The PDK used here is IHP SG13G2 with a modified .lib file: the timing, capacitance and power values were changed, while the .lef, .gds and wire RC files are unchanged. All results below are for the modified .lib, and differ from what the original PDK gives.

[src/rtl/param_sequence_generator_pkg.sv]
// Shared mode encodings, ping-pong direction type and the length/restart helpers
// used by the table-driven sequence generator.
package seq_gen_pkg;

  localparam logic [1:0] MODE_WRAP     = 2'b00;
  localparam logic [1:0] MODE_PINGPONG = 2'b01;
  localparam logic [1:0] MODE_ONESHOT  = 2'b10;

  typedef enum logic {
    PP_FWD = 1'b0,
    PP_REV = 1'b1
  } pp_dir_e;

  // Active length: 0 acts as 1, anything past the table acts as the full table.
  function automatic int unsigned clamp_len(input int unsigned len, input int unsigned depth);
    if (len == 0) return 1;
    if (len > depth) return depth;
    return len;
  endfunction

  // Reverse start only makes sense where dir is honoured; ping-pong always starts at 0.
  function automatic int unsigned restart_pos(input int unsigned l, input logic dir,
                                              input logic [1:0] mode);
    return (dir && mode != MODE_PINGPONG) ? l - 1 : 0;
  endfunction

endpackage

[src/rtl/param_sequence_generator_seq_table.sv]
// DEPTH x WIDTH pattern table: synchronous write, asynchronous read,
// reset loads each entry with its own index.
module seq_table #(
  parameter int WIDTH = 3,
  parameter int DEPTH = 8,
  parameter int AW    = $clog2(DEPTH)
) (
  input  logic             clk_i,
  input  logic             reset_i,
  input  logic             wr_en_i,
  input  logic [AW-1:0]    wr_addr_i,
  input  logic [WIDTH-1:0] wr_data_i,
  input  logic [AW-1:0]    rd_addr_i,
  output logic [WIDTH-1:0] rd_data_o
);

  logic [DEPTH-1:0][WIDTH-1:0] mem_q;

  // Addresses at or above DEPTH match no entry, so they are dropped here.
  for (genvar g = 0; g < DEPTH; g++) begin : g_ent
    always_ff @(posedge clk_i) begin
      if (reset_i)
        mem_q[g] <= WIDTH'(g);
      else if (wr_en_i && wr_addr_i == AW'(g))
        mem_q[g] <= wr_data_i;
    end
  end

  assign rd_data_o = mem_q[rd_addr_i];

endmodule

[src/rtl/param_sequence_generator.sv]
// Table-driven sequence generator: index FSM with wrap, ping-pong and one-shot
// stepping over a programmable active length, reading a writable pattern table.
module param_sequence_generator
  import seq_gen_pkg::*;
#(
  parameter int WIDTH = 3,
  parameter int DEPTH = 8,
  localparam int AW   = $clog2(DEPTH),
  localparam int LW   = $clog2(DEPTH + 1)
) (
  input  logic             clk_i,
  input  logic             reset_i,
  input  logic             en_i,
  input  logic             restart_i,
  input  logic             dir_i,
  input  logic [1:0]       mode_i,
  input  logic [LW-1:0]    len_i,
  input  logic             wr_en_i,
  input  logic [AW-1:0]    wr_addr_i,
  input  logic [WIDTH-1:0] wr_data_i,
  output logic [WIDTH-1:0] seq_out_o,
  output logic [AW-1:0]    idx_o,
  output logic             wrap_o,
  output logic             done_o
);

  logic [AW-1:0] idx_q, idx_d;
  pp_dir_e       pp_q, pp_d;
  logic          wrap_q, wrap_d;
  logic          done_q, done_d;

  logic [LW-1:0] len_l;
  logic [AW-1:0] last, rst_pos;
  logic          oneshot, go_fwd;

  assign len_l   = LW'(clamp_len(32'(len_i), DEPTH));
  assign last    = AW'(len_l - 1'b1);
  assign rst_pos = AW'(restart_pos(32'(len_l), dir_i, mode_i));
  assign oneshot = (mode_i == MODE_ONESHOT);

  always_ff @(posedge clk_i) begin
    if (reset_i) begin
      idx_q  <= '0;
      pp_q   <= PP_FWD;
      wrap_q <= 1'b0;
      done_q <= 1'b0;
    end else begin
      idx_q  <= idx_d;
      pp_q   <= pp_d;
      wrap_q <= wrap_d;
      done_q <= done_d;
    end
  end

  always_comb begin
    idx_d  = idx_q;
    pp_d   = pp_q;
    wrap_d = 1'b0;
    done_d = done_q;
    go_fwd = 1'b1;
    if (restart_i) begin
      idx_d  = rst_pos;
      pp_d   = PP_FWD;
      done_d = 1'b0;
    end else if (en_i) begin
      if (oneshot && done_q) begin
        idx_d = idx_q;
      end else if (idx_q > last) begin
        // Length shrank under us: silently re-home, no end-of-sequence event.
        idx_d = rst_pos;
      end else if (last == '0) begin
        idx_d  = '0;
        wrap_d = 1'b1;
        if (oneshot) done_d = 1'b1;
      end else begin
        case (mode_i)
          MODE_PINGPONG: begin
            // Bounce if the flag points off the end (e.g. after a re-home).
            go_fwd = (pp_q == PP_FWD) ? (idx_q != last) : (idx_q == '0);
            idx_d  = go_fwd ? idx_q + 1'b1 : idx_q - 1'b1;
            if (go_fwd ? (idx_d == last) : (idx_d == '0)) begin
              wrap_d = 1'b1;
              pp_d   = go_fwd ? PP_REV : PP_FWD;
            end else begin
              pp_d   = go_fwd ? PP_FWD : PP_REV;
            end
          end
          MODE_ONESHOT: begin
            if (dir_i ? (idx_q == '0) : (idx_q == last)) begin
              wrap_d = 1'b1;
              done_d = 1'b1;
            end else begin
              idx_d = dir_i ? idx_q - 1'b1 : idx_q + 1'b1;
              if (dir_i ? (idx_d == '0) : (idx_d == last)) begin
                wrap_d = 1'b1;
                done_d = 1'b1;
              end
            end
          end
          default: begin
            if (!dir_i) begin
              if (idx_q == last) begin
                idx_d  = '0;
                wrap_d = 1'b1;
              end else begin
                idx_d  = idx_q + 1'b1;
              end
            end else begin
              if (idx_q == '0) begin
                idx_d  = last;
                wrap_d = 1'b1;
              end else begin
                idx_d  = idx_q - 1'b1;
              end
            end
          end
        endcase
      end
    end
  end

  seq_table #(.WIDTH(WIDTH), .DEPTH(DEPTH), .AW(AW)) u_table (
    .clk_i    (clk_i),
    .reset_i  (reset_i),
    .wr_en_i  (wr_en_i),
    .wr_addr_i(wr_addr_i),
    .wr_data_i(wr_data_i),
    .rd_addr_i(idx_q),
    .rd_data_o(seq_out_o)
  );

  assign idx_o  = idx_q;
  assign wrap_o = wrap_q;
  assign done_o = done_q;

endmodule

[config.mk]
export PLATFORM = ihp-sg13g2
export DESIGN_NAME = param_sequence_generator
export DESIGN_NICKNAME = d
export VERILOG_FILES = /design/src/rtl/param_sequence_generator_pkg.sv /design/src/rtl/param_sequence_generator_seq_table.sv /design/src/rtl/param_sequence_generator.sv
export SDC_FILE = /design/constraint.sdc
export NUM_CORES = 1
export LEC_CHECK = 0
export ABC_AREA = 1
export BUFFER_PORTS_ARGS = -buffer_cell sg13g2_buf_2
export CAP_MARGIN = 20
export CORE_UTILIZATION = 59
export DETAILED_ROUTE_END_ITERATION = 6
export LIB_FILES = /design/modified/sg13g2_stdcell_typ_1p20V_25C.lib
export PLACE_DENSITY = 0.78
export SKIP_LAST_GASP = 1
export SYNTH_ARGS = -nofsm -noshare
export SYNTH_HDL_FRONTEND = slang
export SYNTH_SLANG_ARGS = --single-unit
[constraint.sdc]
create_clock -name clk_i -period 1.2 [get_ports clk_i]
set_input_delay 0.06 -clock clk_i [delete_from_list [all_inputs] [get_ports clk_i]]
set_output_delay 0.06 -clock clk_i [all_outputs]
set_load 0.005 [all_outputs]
[ihp-sg13g2_excerpts/config.mk]
# From ihp-sg13g2/config.mk (excerpt)
# The design's config.mk overrides what is set with ?=.
export DONT_USE_CELLS += \
sg13g2_lgcp_1 \
sg13g2_sighold \
sg13g2_slgcp_1 \
sg13g2_dfrbp_2
export CORE_MARGIN ?= 17.5
export PLACE_DENSITY ?= 0.65
export MIN_ROUTING_LAYER    ?= Metal2
export MAX_ROUTING_LAYER    ?= Metal5
[ihp-sg13g2_excerpts/tech.lef]
# From ihp-sg13g2/lef/sg13g2_tech.lef (excerpt)
LAYER Metal1
  TYPE ROUTING ;
  DIRECTION HORIZONTAL ;
  PITCH 0.42 ;
  WIDTH 0.16 ;
END Metal1
LAYER Metal2
  TYPE ROUTING ;
  DIRECTION VERTICAL ;
  PITCH 0.48 ;
  WIDTH 0.20 ;
END Metal2
LAYER Metal3
  TYPE ROUTING ;
  DIRECTION HORIZONTAL ;
  PITCH 0.42 ;
  WIDTH 0.20 ;
END Metal3
LAYER Metal4
  TYPE ROUTING ;
  DIRECTION VERTICAL ;
  PITCH 0.48 ;
  WIDTH 0.20 ;
END Metal4
LAYER Metal5
  TYPE ROUTING ;
  DIRECTION HORIZONTAL ;
  PITCH 0.42 ;
  WIDTH 0.20 ;
END Metal5
# From ihp-sg13g2/lef/sg13g2_stdcell.lef (excerpt)
SITE CoreSite
  CLASS CORE ;
  SIZE 0.48 BY 3.78 ;
END CoreSite
[ihp-sg13g2_excerpts/setRC.tcl]
# From ihp-sg13g2/setRC.tcl (excerpt)
# kohm/um and pF/um, for estimates until the routed wires are extracted.
set_layer_rc -layer Metal2 -resistance 2.53519E-03 -capacitance 1.69121E-04
set_layer_rc -layer Metal3 -resistance 1.54329E-03 -capacitance 1.82832E-04
set_layer_rc -layer Metal4 -resistance 6.31424E-04 -capacitance 1.66454E-04
set_layer_rc -layer Metal5 -resistance 6.84051E-04 -capacitance 8.57431E-05
set_wire_rc -signal -resistance 2.07259E-03 -capacitance 1.73072E-04
set_wire_rc -clock -resistance 2.48603E-03 -capacitance 1.44812E-04
[ihp-sg13g2_excerpts/modified/cells.lib]
/* modified .lib (not the original values) */
/* An excerpt, not the whole library; the values are the modified ones that the flow read. It holds,
   for a selection of cell families, the type with the most total area after synthesis of run 1.
   Some cells of the worst setup path after layout of run 1 are included. Some of that path's arcs
   have their delay table, with only the index points near the path's slews and loads. Of an arc's
   conditions, only those that set its delay on the path are kept. Further tables are examples, with
   their first few index points only. Everything else is left out. */
/* /design/modified/sg13g2_stdcell_typ_1p20V_25C.lib (modified) */
library (sg13g2_stdcell_typ_1p20V_25C) {
  delay_model : table_lookup;
  capacitive_load_unit (1,pf);
  leakage_power_unit : "1pW";
  time_unit : "1ns";
  voltage_unit : "1V";
  input_threshold_pct_fall : 50;
  input_threshold_pct_rise : 50;
  nom_voltage : 1.2;
  output_threshold_pct_fall : 50;
  output_threshold_pct_rise : 50;
  slew_lower_threshold_pct_fall : 20;
  slew_lower_threshold_pct_rise : 20;
  slew_upper_threshold_pct_fall : 80;
  slew_upper_threshold_pct_rise : 80;
  power_lut_template (POWER_7x7ds1) {
    variable_1 : input_transition_time;
    variable_2 : total_output_net_capacitance;
  }
  lu_table_template (TIMING_DELAY_7x7ds1) {
    variable_1 : input_net_transition;
    variable_2 : total_output_net_capacitance;
  }
  power_lut_template (passive_POWER_7x1ds1) {
    variable_1 : input_transition_time;
  }
  cell (sg13g2_a221oi_1) {
    area : 14.5152;
    cell_leakage_power : 241.52;
    pin (Y) {
      direction : "output";
      function : "!((A1*A2)+(B1*B2)+C1)";
      max_capacitance : 0.3;
      timing () {
        related_pin : "A1";
        timing_sense : negative_unate;
        timing_type : combinational;
        cell_rise (TIMING_DELAY_7x7ds1) {
          index_1 ("0.0186, 0.0966, 0.174");
          index_2 ("0.001, 0.0234");
          values ( \
            "0.0971789, 0.279689", \
            "0.122975, 0.307398", \
            "0.140878, 0.328285" \
          );
        }
      }
    }
    pin (A1) {
      direction : "input";
      capacitance : 0.00456849;
      rise_capacitance : 0.00452952;
      fall_capacitance : 0.00460745;
    }
    pin (A2) {
      direction : "input";
      capacitance : 0.0046238;
      rise_capacitance : 0.00469817;
      fall_capacitance : 0.00454945;
    }
    pin (B1) {
      direction : "input";
      capacitance : 0.00450378;
      rise_capacitance : 0.00449096;
      fall_capacitance : 0.00451659;
    }
    pin (B2) {
      direction : "input";
      capacitance : 0.00465171;
      rise_capacitance : 0.00475129;
      fall_capacitance : 0.00455215;
    }
    pin (C1) {
      direction : "input";
      capacitance : 0.00439809;
      rise_capacitance : 0.00451739;
      fall_capacitance : 0.00427878;
    }
  }
  cell (sg13g2_and3_1) {
    area : 12.7008;
    cell_leakage_power : 241.992;
    pin (X) {
      direction : "output";
      function : "(A*B*C)";
      max_capacitance : 0.3;
      timing () {
        related_pin : "A";
        timing_sense : positive_unate;
        timing_type : combinational;
        cell_rise (TIMING_DELAY_7x7ds1) {
          index_1 ("0.0186, 0.0966");
          index_2 ("0.001, 0.0234, 0.039");
          values ( \
            "0.0961934, 0.177094, 0.224134", \
            "0.130219, 0.211665, 0.259014" \
          );
        }
      }
    }
    pin (A) {
      direction : "input";
      capacitance : 0.00322036;
      rise_capacitance : 0.00321132;
      fall_capacitance : 0.00322939;
    }
    pin (B) {
      direction : "input";
      capacitance : 0.0031933;
      rise_capacitance : 0.00324679;
      fall_capacitance : 0.00313981;
    }
    pin (C) {
      direction : "input";
      capacitance : 0.00320355;
      rise_capacitance : 0.00327229;
      fall_capacitance : 0.0031348;
    }
  }
  cell (sg13g2_buf_1) {
    area : 7.2576;
    cell_leakage_power : 254.832;
    pin (X) {
      direction : "output";
      function : "A";
      max_capacitance : 0.3;
      timing () {
        related_pin : "A";
        timing_sense : positive_unate;
        timing_type : combinational;
        cell_rise (TIMING_DELAY_7x7ds1) {
          index_1 ("0.0186, 0.0966");
          index_2 ("0.001, 0.0234, 0.039");
          values ( \
            "0.0328026, 0.0761079, 0.104868", \
            "0.054763, 0.0984905, 0.127298" \
          );
        }
      }
    }
    pin (A) {
      direction : "input";
      capacitance : 0.00287451;
      rise_capacitance : 0.00291177;
      fall_capacitance : 0.00283724;
    }
  }
  cell (sg13g2_dfrbpq_1) {
    area : 48.9888;
    cell_leakage_power : 1041.45;
    pin (Q) {
      direction : "output";
      function : "IQ";
      max_capacitance : 0.3;
      timing () {
        related_pin : "CLK";
        timing_sense : non_unate;
        timing_type : rising_edge;
        cell_fall (TIMING_DELAY_7x7ds1) {
          index_1 ("0.0186, 0.0966");
          index_2 ("0.039, 0.0648");
          values ( \
            "0.185236, 0.228653", \
            "0.214018, 0.257413" \
          );
        }
      }
    }
    pin (CLK) {
      direction : "input";
      capacitance : 0.00340671;
      rise_capacitance : 0.0036523;
      fall_capacitance : 0.00312018;
      internal_power () {
        rise_power (passive_POWER_7x1ds1) {
          index_1 ("0.0186, 0.0966");
          values ( \
            "0.0118201, 0.0114067" \
          );
        }
      }
    }
    pin (D) {
      direction : "input";
      capacitance : 0.00174613;
      rise_capacitance : 0.00173372;
      fall_capacitance : 0.00175856;
    }
    pin (RESET_B) {
      direction : "input";
      capacitance : 0.00625659;
      rise_capacitance : 0.00626881;
      fall_capacitance : 0.00624641;
    }
    ff (IQ,IQN) {
      clear : "RESET_B'";
      clocked_on : "CLK";
      next_state : "D";
    }
  }
  cell (sg13g2_inv_1) {
    area : 5.4432;
    cell_leakage_power : 94.5048;
    pin (Y) {
      direction : "output";
      function : "!(A)";
      max_capacitance : 0.3;
      timing () {
        related_pin : "A";
        timing_sense : negative_unate;
        timing_type : combinational;
        cell_fall (TIMING_DELAY_7x7ds1) {
          index_1 ("0.0186, 0.0966, 0.174");
          index_2 ("0.001, 0.0234");
          values ( \
            "0.013521, 0.0490608", \
            "0.0269853, 0.080138", \
            "0.0342766, 0.103289" \
          );
        }
      }
      internal_power () {
        related_pin : "A";
        rise_power (POWER_7x7ds1) {
          index_1 ("0.0186, 0.0966, 0.174");
          index_2 ("0.001, 0.0234, 0.039");
          values ( \
            "0.00167021, 0.00214778, 0.00214122", \
            "0.00166971, 0.00188194, 0.00196626", \
            "0.00187154, 0.00182067, 0.00187161" \
          );
        }
      }
    }
    pin (A) {
      direction : "input";
      capacitance : 0.00289612;
      rise_capacitance : 0.00294839;
      fall_capacitance : 0.00284387;
    }
  }
  cell (sg13g2_nand2_1) {
    area : 7.2576;
    cell_leakage_power : 151.117;
    pin (Y) {
      direction : "output";
      function : "!(A*B)";
      max_capacitance : 0.3;
      timing () {
        related_pin : "A";
        timing_sense : negative_unate;
        timing_type : combinational;
        cell_rise (TIMING_DELAY_7x7ds1) {
          index_1 ("0.0186, 0.0966, 0.174");
          index_2 ("0.001, 0.0234");
          values ( \
            "0.0140852, 0.0538534", \
            "0.0270975, 0.0802981", \
            "0.0335912, 0.101251" \
          );
        }
        cell_fall (TIMING_DELAY_7x7ds1) {
          index_1 ("0.0186, 0.0966");
          index_2 ("0.001, 0.0234");
          values ( \
            "0.0186926, 0.076968", \
            "0.0328173, 0.102671" \
          );
        }
      }
      internal_power () {
        related_pin : "B";
        rise_power (POWER_7x7ds1) {
          index_1 ("0.0186, 0.0966");
          index_2 ("0.001, 0.0234, 0.039");
          values ( \
            "0.00218669, 0.00235208, 0.00232441", \
            "0.00201568, 0.00219948, 0.00220531" \
          );
        }
      }
    }
    pin (A) {
      direction : "input";
      capacitance : 0.00331882;
      rise_capacitance : 0.00336679;
      fall_capacitance : 0.00327085;
    }
    pin (B) {
      direction : "input";
      capacitance : 0.00342484;
      rise_capacitance : 0.00356043;
      fall_capacitance : 0.00328923;
    }
  }
  cell (sg13g2_nor2_1) {
    area : 7.2576;
    cell_leakage_power : 147.604;
    pin (Y) {
      direction : "output";
      function : "!(A+B)";
      max_capacitance : 0.3;
      timing () {
        related_pin : "B";
        timing_sense : negative_unate;
        timing_type : combinational;
        cell_rise (TIMING_DELAY_7x7ds1) {
          index_1 ("0.0186, 0.0966");
          index_2 ("0.001, 0.0234");
          values ( \
            "0.0223295, 0.105767", \
            "0.0367405, 0.128008" \
          );
        }
      }
    }
    pin (A) {
      direction : "input";
      capacitance : 0.00443939;
      rise_capacitance : 0.00439778;
      fall_capacitance : 0.004481;
    }
    pin (B) {
      direction : "input";
      capacitance : 0.00426183;
      rise_capacitance : 0.00436944;
      fall_capacitance : 0.0041542;
    }
  }
  cell (sg13g2_o21ai_1) {
    area : 9.072;
    cell_leakage_power : 259.612;
    pin (Y) {
      direction : "output";
      function : "!((A1+A2)*B1)";
      max_capacitance : 0.3;
      timing () {
        related_pin : "A1";
        timing_sense : negative_unate;
        timing_type : combinational;
        cell_rise (TIMING_DELAY_7x7ds1) {
          index_1 ("0.0186, 0.0966, 0.174");
          index_2 ("0.001, 0.0234");
          values ( \
            "0.0655047, 0.219154", \
            "0.0934413, 0.250911", \
            "0.111606, 0.27809" \
          );
        }
      }
    }
    pin (A1) {
      direction : "input";
      capacitance : 0.00340527;
      rise_capacitance : 0.00349882;
      fall_capacitance : 0.00331171;
    }
    pin (A2) {
      direction : "input";
      capacitance : 0.00337401;
      rise_capacitance : 0.00356282;
      fall_capacitance : 0.0031852;
    }
    pin (B1) {
      direction : "input";
      capacitance : 0.00324173;
      rise_capacitance : 0.00333262;
      fall_capacitance : 0.00315084;
    }
  }
  cell (sg13g2_tiehi) {
    area : 7.2576;
    cell_leakage_power : 123.1;
    pin (L_HI) {
      direction : "output";
      function : "1";
    }
  }
  cell (sg13g2_xnor2_1) {
    area : 14.5152;
    cell_leakage_power : 358.371;
    pin (Y) {
      direction : "output";
      function : "!(A^B)";
      max_capacitance : 0.3;
      timing () {
        related_pin : "B";
        timing_sense : positive_unate;
        timing_type : combinational;
        when : "A";
        cell_fall (TIMING_DELAY_7x7ds1) {
          index_1 ("0.0186, 0.0966");
          index_2 ("0.001, 0.0234");
          values ( \
            "0.0582713, 0.132184", \
            "0.084206, 0.160073" \
          );
        }
      }
    }
    pin (A) {
      direction : "input";
      capacitance : 0.00674615;
      rise_capacitance : 0.00678598;
      fall_capacitance : 0.00670632;
    }
    pin (B) {
      direction : "input";
      capacitance : 0.00610597;
      rise_capacitance : 0.00613153;
      fall_capacitance : 0.00608041;
    }
  }
}
(results with the modified .lib)
* Use of the excerpt's cells after synthesis of run 1
** Instances and area
- dfrbpq_1 :: number 30, area 1469.7 sq um
- nand2_1 :: number 79, area 573.4 sq um
- inv_1 :: number 45, area 244.9 sq um
- nor2_1 :: number 32, area 232.2 sq um
- o21ai_1 :: number 14, area 127.0 sq um
- a221oi_1 :: number 5, area 72.6 sq um
- xnor2_1 :: number 3, area 43.5 sq um
- buf_1 :: number 3, area 21.8 sq um
- and3_1 :: number 1, area 12.7 sq um
- tiehi :: number 1, area 7.3 sq um
- types not in the excerpt (15) :: number 100, area 954.3 sq um
- total :: number 313, area 3759.4 sq um

* Worst setup path after layout of run 1, arc by arc
Extracted parasitics: loads include the wires, and delays are computed at the effective capacitance, not at the whole load.
** Start of the path
- Path type :: flip-flop to flip-flop
- Launch clock arrival :: 0.1422 ns
** Arcs
- dfrbpq_1 :: arc CLK -> Q, transitions rise -> fall, wire delay to the input 0.0000 ns, input slew 0.0249 ns, fanout 8, load 0.0416 pF, arc delay 0.1915 ns
- nor2_1 :: arc A -> Y, transitions fall -> rise, wire delay to the input 0.0007 ns, input slew 0.1006 ns, fanout 5, load 0.0314 pF, arc delay 0.1583 ns
- inv_1 :: arc A -> Y, transitions rise -> fall, wire delay to the input 0.0003 ns, input slew 0.1696 ns, fanout 2, load 0.0093 pF, arc delay 0.0591 ns
- nor2_1 :: arc B -> Y, transitions fall -> rise, wire delay to the input 0.0001 ns, input slew 0.0418 ns, fanout 3, load 0.0129 pF, arc delay 0.0722 ns
- nor2_1 :: arc B -> Y, transitions rise -> fall, wire delay to the input 0.0001 ns, input slew 0.0794 ns, fanout 2, load 0.0086 pF, arc delay 0.0395 ns
- nor2_1 :: arc B -> Y, transitions fall -> rise, wire delay to the input 0.0001 ns, input slew 0.0276 ns, fanout 2, load 0.0094 pF, arc delay 0.0557 ns
- nor2b_1 :: arc A -> Y, transitions rise -> fall, wire delay to the input 0.0001 ns, input slew 0.0608 ns, fanout 2, load 0.0127 pF, arc delay 0.0424 ns
- xnor2_1 :: arc B -> Y, transitions fall -> fall, wire delay to the input 0.0001 ns, input slew 0.0334 ns, fanout 1, load 0.0048 pF, arc delay 0.0759 ns
- nand2b_1 :: arc B -> Y, transitions fall -> rise, wire delay to the input 0.0000 ns, input slew 0.0408 ns, fanout 1, load 0.0044 pF, arc delay 0.0274 ns
- nand2_1 :: arc A -> Y, transitions rise -> fall, wire delay to the input 0.0000 ns, input slew 0.0222 ns, fanout 1, load 0.0036 pF, arc delay 0.0262 ns
- nand2_1 :: arc A -> Y, transitions fall -> rise, wire delay to the input 0.0000 ns, input slew 0.0254 ns, fanout 1, load 0.0050 pF, arc delay 0.0226 ns
- nand2b_1 :: arc B -> Y, transitions rise -> fall, wire delay to the input 0.0000 ns, input slew 0.0252 ns, fanout 2, load 0.0091 pF, arc delay 0.0460 ns
- nand2_1 :: arc A -> Y, transitions fall -> rise, wire delay to the input 0.0001 ns, input slew 0.0404 ns, fanout 1, load 0.0040 pF, arc delay 0.0236 ns
- nand3_1 :: arc A -> Y, transitions rise -> fall, wire delay to the input 0.0000 ns, input slew 0.0220 ns, fanout 1, load 0.0041 pF, arc delay 0.0396 ns
- inv_1 :: arc A -> Y, transitions fall -> rise, wire delay to the input 0.0000 ns, input slew 0.0366 ns, fanout 1, load 0.0041 pF, arc delay 0.0235 ns
- nand2_1 :: arc B -> Y, transitions rise -> fall, wire delay to the input 0.0000 ns, input slew 0.0187 ns, fanout 1, load 0.0044 pF, arc delay 0.0304 ns
- nand2_1 :: arc A -> Y, transitions fall -> rise, wire delay to the input 0.0000 ns, input slew 0.0223 ns, fanout 1, load 0.0036 pF, arc delay 0.0194 ns
- inv_1 :: arc A -> Y, transitions rise -> fall, wire delay to the input 0.0000 ns, input slew 0.0182 ns, fanout 1, load 0.0026 pF, arc delay 0.0160 ns
** At the end point
- Data arrival time :: 1.1133 ns
- Required time :: 1.2602 ns
- Slack :: 0.1469 ns

(results with the modified .lib)
==> impl_metrics.yaml, run 1 <==
detailed_routing:
  drtPass1Iterations: 4
  wl_per_cell_um: 19.02
  ant_nets: 0
  num_vias: 2144
  wl_metal2_um: 4038
  drc: 0
  routed-wl-metal3_um: 2894
  avgViaCountPerCell: 5.598
  routed-wl-metal4_um: 350
  drt_first_iter_violations: 108
  wirelength_um: 7283
sta:
  fin_crit_ns: 1.053
  min_period_over_period_pct: 87.76
  setup-tns-final_ns: 0
  setup-violations-final: 0
  worstMarginPinSlew_ns: 0.2499
  rsz0062_at_grt: "false"
  fmax_mhz: 949.6
  relSlewSlack_pct: 90.03
  drv_fanout: 0
  hold_violations: 0
  maxSlewViolCount: 0
  finClkSkew_ns: 0.001604
clock_network:
  root_buffer: "buf_4"
  ctsResizeCount: 0
  cts.sinks: 30
  h-tree-depth: 3
  cts_buffers: 9
  path_clk_slew_ns: 0.03
  postCtsHoldBufs: 0
  cts_tree: "done"
  post-cts-setup-buffers: 0
  worstSkewPairLatency_ns: 0.14
  cts_buffer_depth: 2
finish:
  antennaDiodeCount: 0
  num-nets-final: 401
  post-route-util_pct: 73.21
  drive_above_1_share_pct: 14.10
  instances_no_fill: 383
  areaGrowthSynthToFinish_pct: 16.60
global_route:
  grt_pass1_vias: 2055
  grt_max_degree: 9
  grt_pass1_wl_um: 11720
  overflow: 0
  antenna_found_initial: 0
  grt_usage_pct: 8.159
yosys:
  synthesis.area_um2: 3759
  synth.area.top_cells: "dfrbpq_1 (39%), nand2_1 (15%), nand3_1 (8.4%), inv_1 (6.5%), nor2_1 (6.2%)"
  synth-main-ff-cell: "dfrbpq_1"
  synth_top_area_share_pct: 39.09
  ys.warnings.count: 1
  synth_most_common_cell: "nand2_1"
  ys_seq_area_share_pct: 39.09
  syn-instance-count: 313
  synth_largest_area_cell: "dfrbpq_1"
  synth.distinct_cells: 25
  synth_top_cells_by_count: "nand2_1 (79), inv_1 (45), nand3_1 (35), nor2_1 (32), dfrbpq_1 (30)"
  ys_ff_latch: 30
  syn_area_per_cell_um2: 12.01
die:
  num_io_pins: 26
  dieArea_um2: 13180
  die_w_um: 114.8
  die_h_um: 114.8
  core_um2: 5988
  taps: 0
  rows: 20
  start_util_pct: 62.79
power_and_ir_drop:
  p_leak_uw: 0.2371
  peakVddDrop_mv: 23.28
  p_per_area_nw_per_um2: 567.5
worst_setup_path:
  cpMaxStageDelayCell: "dfrbpq_1"
  path_common_cell: "nand2_1"
  critPathMaxStageDelay_ns: 0.19
  worst_setup_path_start_kind: "flop"
  crit_arrival_ns: 1.11
  crit_buf_inv: 3
  worstPathMaxFanout: 8
  path_class: "reg -> reg"
  cp.required_ns: 1.26
  path_cells: "nor2_1 -> inv_1 -> nor2_1 -> nor2_1 -> nor2_1 -> nor2b_1 -> xnor2_1 -> nand2b_1 -> nand2_1 -> nand2_1 -> nand2b_1 -> nand2_1 -> nand3_1 -> inv_1 -> nand2_1 -> nand2_1 -> inv_1"
  rrSetupSlack_ns: 0.15
  worstSetupEndpointType: "flop"
  cp_top_family: "simple AND/OR/NAND/NOR gates"
placed_design:
  hpwl_um: 5869
  place.gp.congestion: 0.5045
  io_buffers: 25
  dpl.cell_count: 372
worst_hold_path:
  hp-class: "in -> reg"
job:
  max_cap_viol_count: 0
run_status:
  status: "completed"
[report_power, final]
| part | total [uW] | switching (uW) | internal [uW] |
|---|---|---|---|
| clock network | 545 | 269 | 276 |
| logic | 467 | 296 | 172 |
| registers | 1470 | 24.0 | 1450 |
| total | 2490 | 589 | 1900 |
[placed cells by master (no fill, tap or decap), drive strengths merged]
master / n
tiehi: 30
nor2b: 6
xnor2: 3
nor4: 1
nand3: 35
nand2b: 13
buf: 44
a221oi: 5
nand2: 87
nand3b: 2
nor2: 35
and3: 1
a22oi: 2
a21oi: 6
a21o: 3
nand4: 2
inv: 50
dfrbpq: 30
nor3: 14
o21ai: 14
[worst paths after layout]
path / from / end / cells after the start
max: idx_o[1]$_SDFFE_PP0P_ / wrap_o$_SDFF_PP0_ / 17
min: restart_i / done_o$_SDFFE_PP0P_ / 4
max reg2reg: idx_o[1]$_SDFFE_PP0P_ / wrap_o$_SDFF_PP0_ / 17
min reg2reg: u_table.mem_q[15]$_SDFFE_PP1P_ / u_table.mem_q[15]$_SDFFE_PP1P_ / 2
[layer usage]
layer | track usage, % | vias up | part of all wire (%)
Metal5 | 0 | - | 0
Metal3 | 11.33 | 52 | 40
Metal4 | 0 | 0 | 4.8
Metal1 | - | 1136 | -
Metal2 | 22.68 | 956 | 55
[flip-flops by register name, indices dropped and copies added (netlist names)]
name           count
done_o             1
idx_o              3
pp_q               1
u_table.mem_q     24
wrap_o             1
[per-stage QoR]
step	worst slack, ns	instance area (um2)	hold slack (ns)	power [uW]
global placement	0.1547	4235	0.2011	1938
finish	0.1469	4384	0.05586	2487
global route	0.02345	4384	0.05323	2598
CTS	0.1445	4384	0.04946	2498
detailed placement	0.1530	4235	0.2031	1945
floorplan	0.2594	3970	0.1361	1808
[kinds of logic after synthesis]
family	after synthesis	share of synthesized area, %
compound gates	30	8.348
xor+xnor	3	1.158
buf+inv	53	8.157
flops	30	39.09
other cells	1	0.1931
simple gates	196	43.05
[layout make-up]
class | instances | area, um2
multi-input combinational | 229 | 1976
fill | 329 | 1604
sequential | 30 | 1470
timing repair buffer | 33 | 286.7
inverter | 50 | 284.9
tie | 30 | 217.7
clock buffer | 11 | 148.8
[tightest hold or removal path, delay by kind of cell]
family,cells,cell delay [ns]
buffers and inverters,2,0.06
AND/OR/NAND/NOR,2,0.05
(Power assumes the default switching activity.)
==> run 2, diff against run 1 <==
- CORE_UTILIZATION: 59 -> 53
- PLACE_DENSITY: 0.78 -> 0.73
- clock period: 1.2 -> 0.9 ns (I/O delays scaled with it)
(results with the modified .lib)
==> run 2 against run 1 <==
- clock power grew 35%
- cell area grew 7.7%
- largest power group unchanged
- routed wire length grew 6.8%
- register-to-register slack lost 0.15 ns
- setup slack lost 0.15 ns
- clock skew shrank 0.0013 ns
- sequential power grew 34%
- first-iteration DRC count grew 68%
- largest cell class unchanged
==> impl_metrics.yaml, run 2 (synthesized netlist as in run 1, its figures left out) <==
die:
  die_h_um: 119.2
  die_w_um: 119.2
  taps: 0
  dieArea_um2: 14210
  rows: 21
  core_um2: 6630
  start_util_pct: 56.70
  num_io_pins: 26
worst_setup_path:
  reg2reg_to: "idx_o[1]$_SDFFE_PP0P_"
  crit_buf_inv: 3
  worstPathMaxFanout: 6
  rrSetupSlack_ns: 0.002
  cpMaxStageDelayCell: "dfrbpq_2"
  timing.rr.start: "idx_o[1]$_SDFFE_PP0P_"
  cp_top_family: "simple AND/OR/NAND/NOR gates"
  worst_setup_path_start_kind: "flop"
  cp.required_ns: 0.96
  path_cells: "buf_2 -> nand2_1 -> nand2_2 -> inv_2 -> nand3_1 -> o21ai_1 -> buf_2 -> nand2_2 -> nor2_2 -> nand2b_2 -> nand2_2 -> nand2b_1 -> nor2_1 -> nor2_2"
  critPathMaxStageDelay_ns: 0.15
  path_common_cell: "nand2_2"
  path_class: "reg -> reg"
  rr_worst_depth: 14
  crit_arrival_ns: 0.96
  worstSetupEndpointType: "flop"
clock_network:
  path_clk_slew_ns: 0.02
  cts.sinks: 30
  worstSkewPairLatency_ns: 0.14
  root_buffer: "buf_4"
  cts_buffer_depth: 2
  cts_buffers: 9
  h-tree-depth: 3
  cts_tree: "done"
placed_design:
  io_buffers: 25
  place.gp.congestion: 0.4861
  place_area_um2: 4404
  dpl.cell_count: 393
  hpwl_um: 6027
sta:
  rsz0062_at_grt: "true"
  hold_violations: 0
  relSlewSlack_pct: 88.56
  setup-violations-final: 0
  maxSlewViolCount: 0
  finClkSkew_ns: 0.0002979
  fin_crit_ns: 0.8983
  min_period_over_period_pct: 99.81
  drv_fanout: 0
  worstMarginPinSlew_ns: 0.2868
  fmax_mhz: 1113
detailed_routing:
  drt_first_iter_violations: 181
  ant_nets: 0
  wl_per_cell_um: 18.79
  drc: 0
  drtPass1Iterations: 4
  num_vias: 2260
  wirelength_um: 7779
  avgViaCountPerCell: 5.459
finish:
  mostFrequentLayoutCells: "nand2_1 (73), inv_1 (41), buf_2 (36)"
  areaGrowthSynthToFinish_pct: 25.53
  regMostFlops: "u_table.mem_q"
  fill_cells: 357
  fin_area_um2: 4719
  num-nets-final: 432
  post-route-util_pct: 71.18
  largest_reg_flops: 24
  antennaDiodeCount: 0
  final_common_cell: "nand2_1"
  instances_no_fill: 414
  drive_above_1_share_pct: 20.77
power_and_ir_drop:
  finalPower_uw: 3448
  p_per_area_nw_per_um2: 730.6
  peakVddDrop_mv: 7.031
  p_leak_uw: 0.2840
global_route:
  overflow: 0
  busiest_layer: "Metal2"
  grt_pass1_vias: 2228
  grt_pass1_wl_um: 12640
  grt_max_degree: 9
  grt_use_metal3_pct: 11.13
  metal2_usage_pct: 22.15
  grt_usage_pct: 7.979
  antenna_found_initial: 0
  use_metal4_pct: 0
run_status:
  status: "completed"
worst_hold_path:
  min_from: "restart_i"
  hp-class: "in -> reg"
  min_to: "done_o$_SDFFE_PP0P_"
  whs_path_depth: 4
job:
  max_cap_viol_count: 0
run 2: changes by cell type in the layout (fill, tap and decap cells not counted), sizes merged:
cell	previous run	this run
buf	44	75
run 2: layer usage:
layer	vias to the layer above	routed length [um]
Metal4	0	507
Metal3	85	3175
Metal5	-	0
Metal2	980	4095
Metal1	1195	-
run 2: cell type report:
class	instances	area (um2)	share of cell area (%)
multi-input combinational	229	2032	43.06
sequential	30	1475	31.26
timing repair buffer	64	549.8	11.65
inverter	50	295.7	6.267
tie	30	217.7	4.614
clock buffer	11	148.8	3.153
run 2: power by group:
part | internal, uW | total [uW] | switching, uW
logic | 299 | 743 | 444
clock network | 369 | 738 | 369
registers | 1940 | 1970 | 28.6
total | 2610 | 3450 | 842
run 2: timing repair:
item,4_1_cts,5_1_grt
setup buffers,3,8
hold buffers,0,0
pin swaps,2,16
endpoints found under the setup margin,6,9
gates resized for setup,4,22
run 2: tightest hold or removal path: stages:
cell and delay [ns]:
buf_2 0.04, nor2_1 0.04, nand2_2 0.03, inv_2 0.01
run 2: worst max path at each step:
| stage | from | end | slack (ns) | cells past startpoint |
|---|---|---|---|---|
| 3_5_place_dp | len_i[1] | idx_o[1]$_SDFFE_PP0P_ | -0.05 | 17 |
| 6_report | idx_o[1]$_SDFFE_PP0P_ | idx_o[1]$_SDFFE_PP0P_ | 0.002 | 14 |
| 2_1_floorplan | idx_o[1]$_SDFFE_PP0P_ | wrap_o$_SDFF_PP0_ | 0.01 | 17 |
| 3_3_place_gp | len_i[1] | idx_o[2]$_SDFFE_PP0P_ | -0.03 | 18 |
| 5_1_grt | idx_o[1]$_SDFFE_PP0P_ | idx_o[1]$_SDFFE_PP0P_ | -0.07 | 14 |
| 4_1_cts | idx_o[0]$_SDFFE_PP0P_ | idx_o[2]$_SDFFE_PP0P_ | -0.003 | 15 |
run 2: stage by stage:
stage                TNS (ns)  setup WS [ns]  hold WS, ns
CTS                 -0.002646      -0.002646      0.04092
finish                      0       0.001686      0.04869
global placement     -0.08605       -0.03068       0.1830
floorplan                   0       0.009921       0.1211
global route          -0.4107       -0.06627      0.04382
detailed placement    -0.1552       -0.04860       0.1867
==> run 3, diff against run 2 <==
- ABC_AREA: 1 -> unset
- CORE_UTILIZATION: 53 -> 55
- PLACE_DENSITY: 0.73 -> 0.74
(results with the modified .lib)
==> run 3 against run 2 <==
- the flow now finishes with violations (setup timing)
- non-clock buffer count up 84
- combinational power increased by 74%
- worst hold slack got worse by 0.0091 ns
- global-route usage grew 2.1 points
- clock skew increased by 0.0044 ns
- via count grew 31%
==> impl_metrics.yaml, run 3 <==
detailed_routing:
  drc: 0
  avgViaCountPerCell: 6.107
  wirelength_um: 11200
  drt_first_iter_violations: 212
  ant_nets: 0
  wl_per_cell_um: 23.05
  drtPass1Iterations: 4
  num_vias: 2968
clock_network:
  worstSkewPairLatency_ns: 0.15
  path_clk_slew_ns: 0.03
  cts.sinks: 30
  cts_buffers: 9
  cts_buffer_depth: 2
  root_buffer: "buf_4"
  cts_tree: "done"
  h-tree-depth: 3
yosys:
  synth_xor_area_share_pct: 0.9582
  synthesis.area_um2: 4545
  synth.distinct_cells: 33
  syn-instance-count: 311
  synth.area.mux_share_pct: 15.81
  ys_seq_area_share_pct: 32.34
  synth-main-ff-cell: "dfrbpq_1"
  synth_top_area_share_pct: 32.34
  synth.area.top_cells: "dfrbpq_1 (32%), mux2_1 (11%), mux4_1 (5.0%), a21oi_1 (4.2%), nand2_1 (4.0%)"
  synth_top_cells_by_count: "dfrbpq_1 (30), mux2_1 (27), nand2_1 (25), nor2_1 (25), a21oi_1 (21)"
  synth_compound_area_share_pct: 17.76
  synth_simple_gate_area_share_pct: 27.07
  synth_largest_area_cell: "dfrbpq_1"
  synth_comb_area_leader: "simple AND/OR/NAND/NOR gates"
  synth_most_common_cell: "dfrbpq_1"
  ys_ff_latch: 30
  ys.warnings.count: 1
  syn_area_per_cell_um2: 14.61
sta:
  hold_violations: 0
  fin_ws_ns: -0.2340
  finClkSkew_ns: 0.004736
  fmax_mhz: 881.8
  worstMarginPinSlew_ns: 0.2437
  rsz0062_at_grt: "true"
  maxSlewViolCount: 0
  setup-violations-final: 7
  min_period_over_period_pct: 126.0
  fin_crit_ns: 1.134
  relSlewSlack_pct: 90.28
  drv_fanout: 0
worst_setup_path:
  crit_arrival_ns: 1.18
  worst_setup_path_start_kind: "flop"
  worstPathMaxFanout: 5
  cp.required_ns: 0.95
  cp-endpoint: "wrap_o$_SDFF_PP0_"
  crit_start: "idx_o[1]$_SDFFE_PP0P_"
  reg2reg_to: "wrap_o$_SDFF_PP0_"
  worstSetupEndpointType: "flop"
  timing.rr.start: "idx_o[1]$_SDFFE_PP0P_"
  path_class: "reg -> reg"
  rrSetupSlack_ns: -0.23
  rr_worst_depth: 9
global_route:
  overflow: 0
  antenna_found_initial: 0
  grt_usage_pct: 10.07
  grt_pass1_wl_um: 17930
  grt_max_degree: 9
  grt_pass1_vias: 2855
finish:
  areaGrowthSynthToFinish_pct: 33.85
  mostFrequentLayoutCells: "buf_1 (99), buf_2 (48), tiehi (30)"
  drive_above_1_share_pct: 16.87
  antennaDiodeCount: 0
  regArea_um2: 1475
  instances_no_fill: 486
  largest_reg_flops: 24
  multi_input_area_um2: 2863
  final_common_cell: "buf_1"
  regMostFlops: "u_table.mem_q"
  fill_cells: 361
  num-nets-final: 500
die:
  die_w_um: 125.9
  dieArea_um2: 15850
  rows: 23
  taps: 0
  die_h_um: 125.9
  core_um2: 7845
  start_util_pct: 57.93
  num_io_pins: 26
power_and_ir_drop:
  p_seq_share_pct: 47.9
  p_leak_uw: 0.2980
  power_switching_uw: 1138
  p_sw_share_pct: 27.99
  p_comb_share_pct: 31.7
  peakVddDrop_mv: 16.47
  p_int_uw: 2928
  p_per_area_nw_per_um2: 668.4
  clock_power_share_pct: 20.3
run_status:
  violations: "setup timing"
  status: "complete, but fails checks"
job:
  max_cap_viol_count: 0
placed_design:
  pre_cts_slack_ns: -0.2547
  place.gp.congestion: 0.5304
  dpl.cell_count: 460
  hpwl_um: 8889
  io_buffers: 25
worst_hold_path:
  hp-class: "in -> reg"
  min_from: "en_i"
[run 3: changes by cell type in the layout (fill, tap and decap cells not counted), moves of 24 or more]
cell,previous run,this run
inv_1,41,11
mux2_1,0,27
buf_1,28,99
nand2_1,73,24
nand3_1,35,11
[run 3: stage by stage]
stage               instance area [um2]  total power, uW  hold slack, ns  utilization (%)  setup TNS, ns
finish                             6084             4066         0.03956            77.54         -1.220
detailed placement                 5665             3120          0.1795            72.20         -1.444
CTS                                6035             4036         0.02271            76.92         -1.090
global route                       6084             4249         0.02989            77.54         -1.806
global placement                   5665             3102          0.1813            72.20         -1.361
floorplan                          4768             2724          0.1161                -         -1.122
[run 3: worst min path at each step]
stage | cells past startpoint | end | slack, ns
after floorplan | 2 | wrap_o$_SDFF_PP0_ | 0.12
after global placement | 3 | wrap_o$_SDFF_PP0_ | 0.18
after detailed placement | 3 | wrap_o$_SDFF_PP0_ | 0.18
after CTS | 3 | wrap_o$_SDFF_PP0_ | 0.02
after global routing | 3 | wrap_o$_SDFF_PP0_ | 0.03
final | 3 | wrap_o$_SDFF_PP0_ | 0.04
[run 3: layout make-up]
class                   count  share of cell area [%]
clock buffers              15                   2.923
inverters                  13                   1.223
multi-input cells         250                   47.06
flip-flops and latches     30                   24.25
tie cells                  30                   3.579
repair buffers            148                   20.97
[run 3: worst max-delay path, stage by stage (launching register included)]
cell and delay (ns):
dfrbpq_2 0.16, buf_2 0.06, nor2b_1 0.05, a22oi_1 0.07
o21ai_1 0.09, a221oi_1 0.21, o21ai_1 0.13, buf_1 0.07
nor4_2 0.10, a221oi_1 0.08
[run 3: timing repair]
action | in CTS | in global routing
hold buffers | 0 | 0
gates resized for setup | 22 | 6
endpoints found under the setup margin | 9 | 9
setup buffers | 8 | 4
gates cloned | 0 | 0
endpoints found under the hold margin | 0 | 0
pin swaps | 18 | 21
[run 3: routing by layer]
metal	global-route usage, %	wire length (um)	vias up
Metal1	-	-	1478
Metal2	28.06	5890	1339
Metal3	13.31	4258	151
Metal4	0.9312	1052	0
Metal5	0	0	-
[run 3: logic make-up after synthesis]
group,after synthesis
other cells,1
compound gates,75
mux,33
flops,30
simple gates,139
buf+inv,30
xor+xnor,3
[run 3: power by group through the flow]
| stage | sequential (uW) | clock [uW] | combinational (uW) |
|---|---|---|---|
| after floorplan | 1960 | 0 | 765 |
| after global placement | 1960 | 0 | 1140 |
| after detailed placement | 1960 | 0 | 1160 |
| after CTS | 1950 | 836 | 1250 |
| after global routing | 1950 | 905 | 1390 |
| final | 1950 | 827 | 1290 |
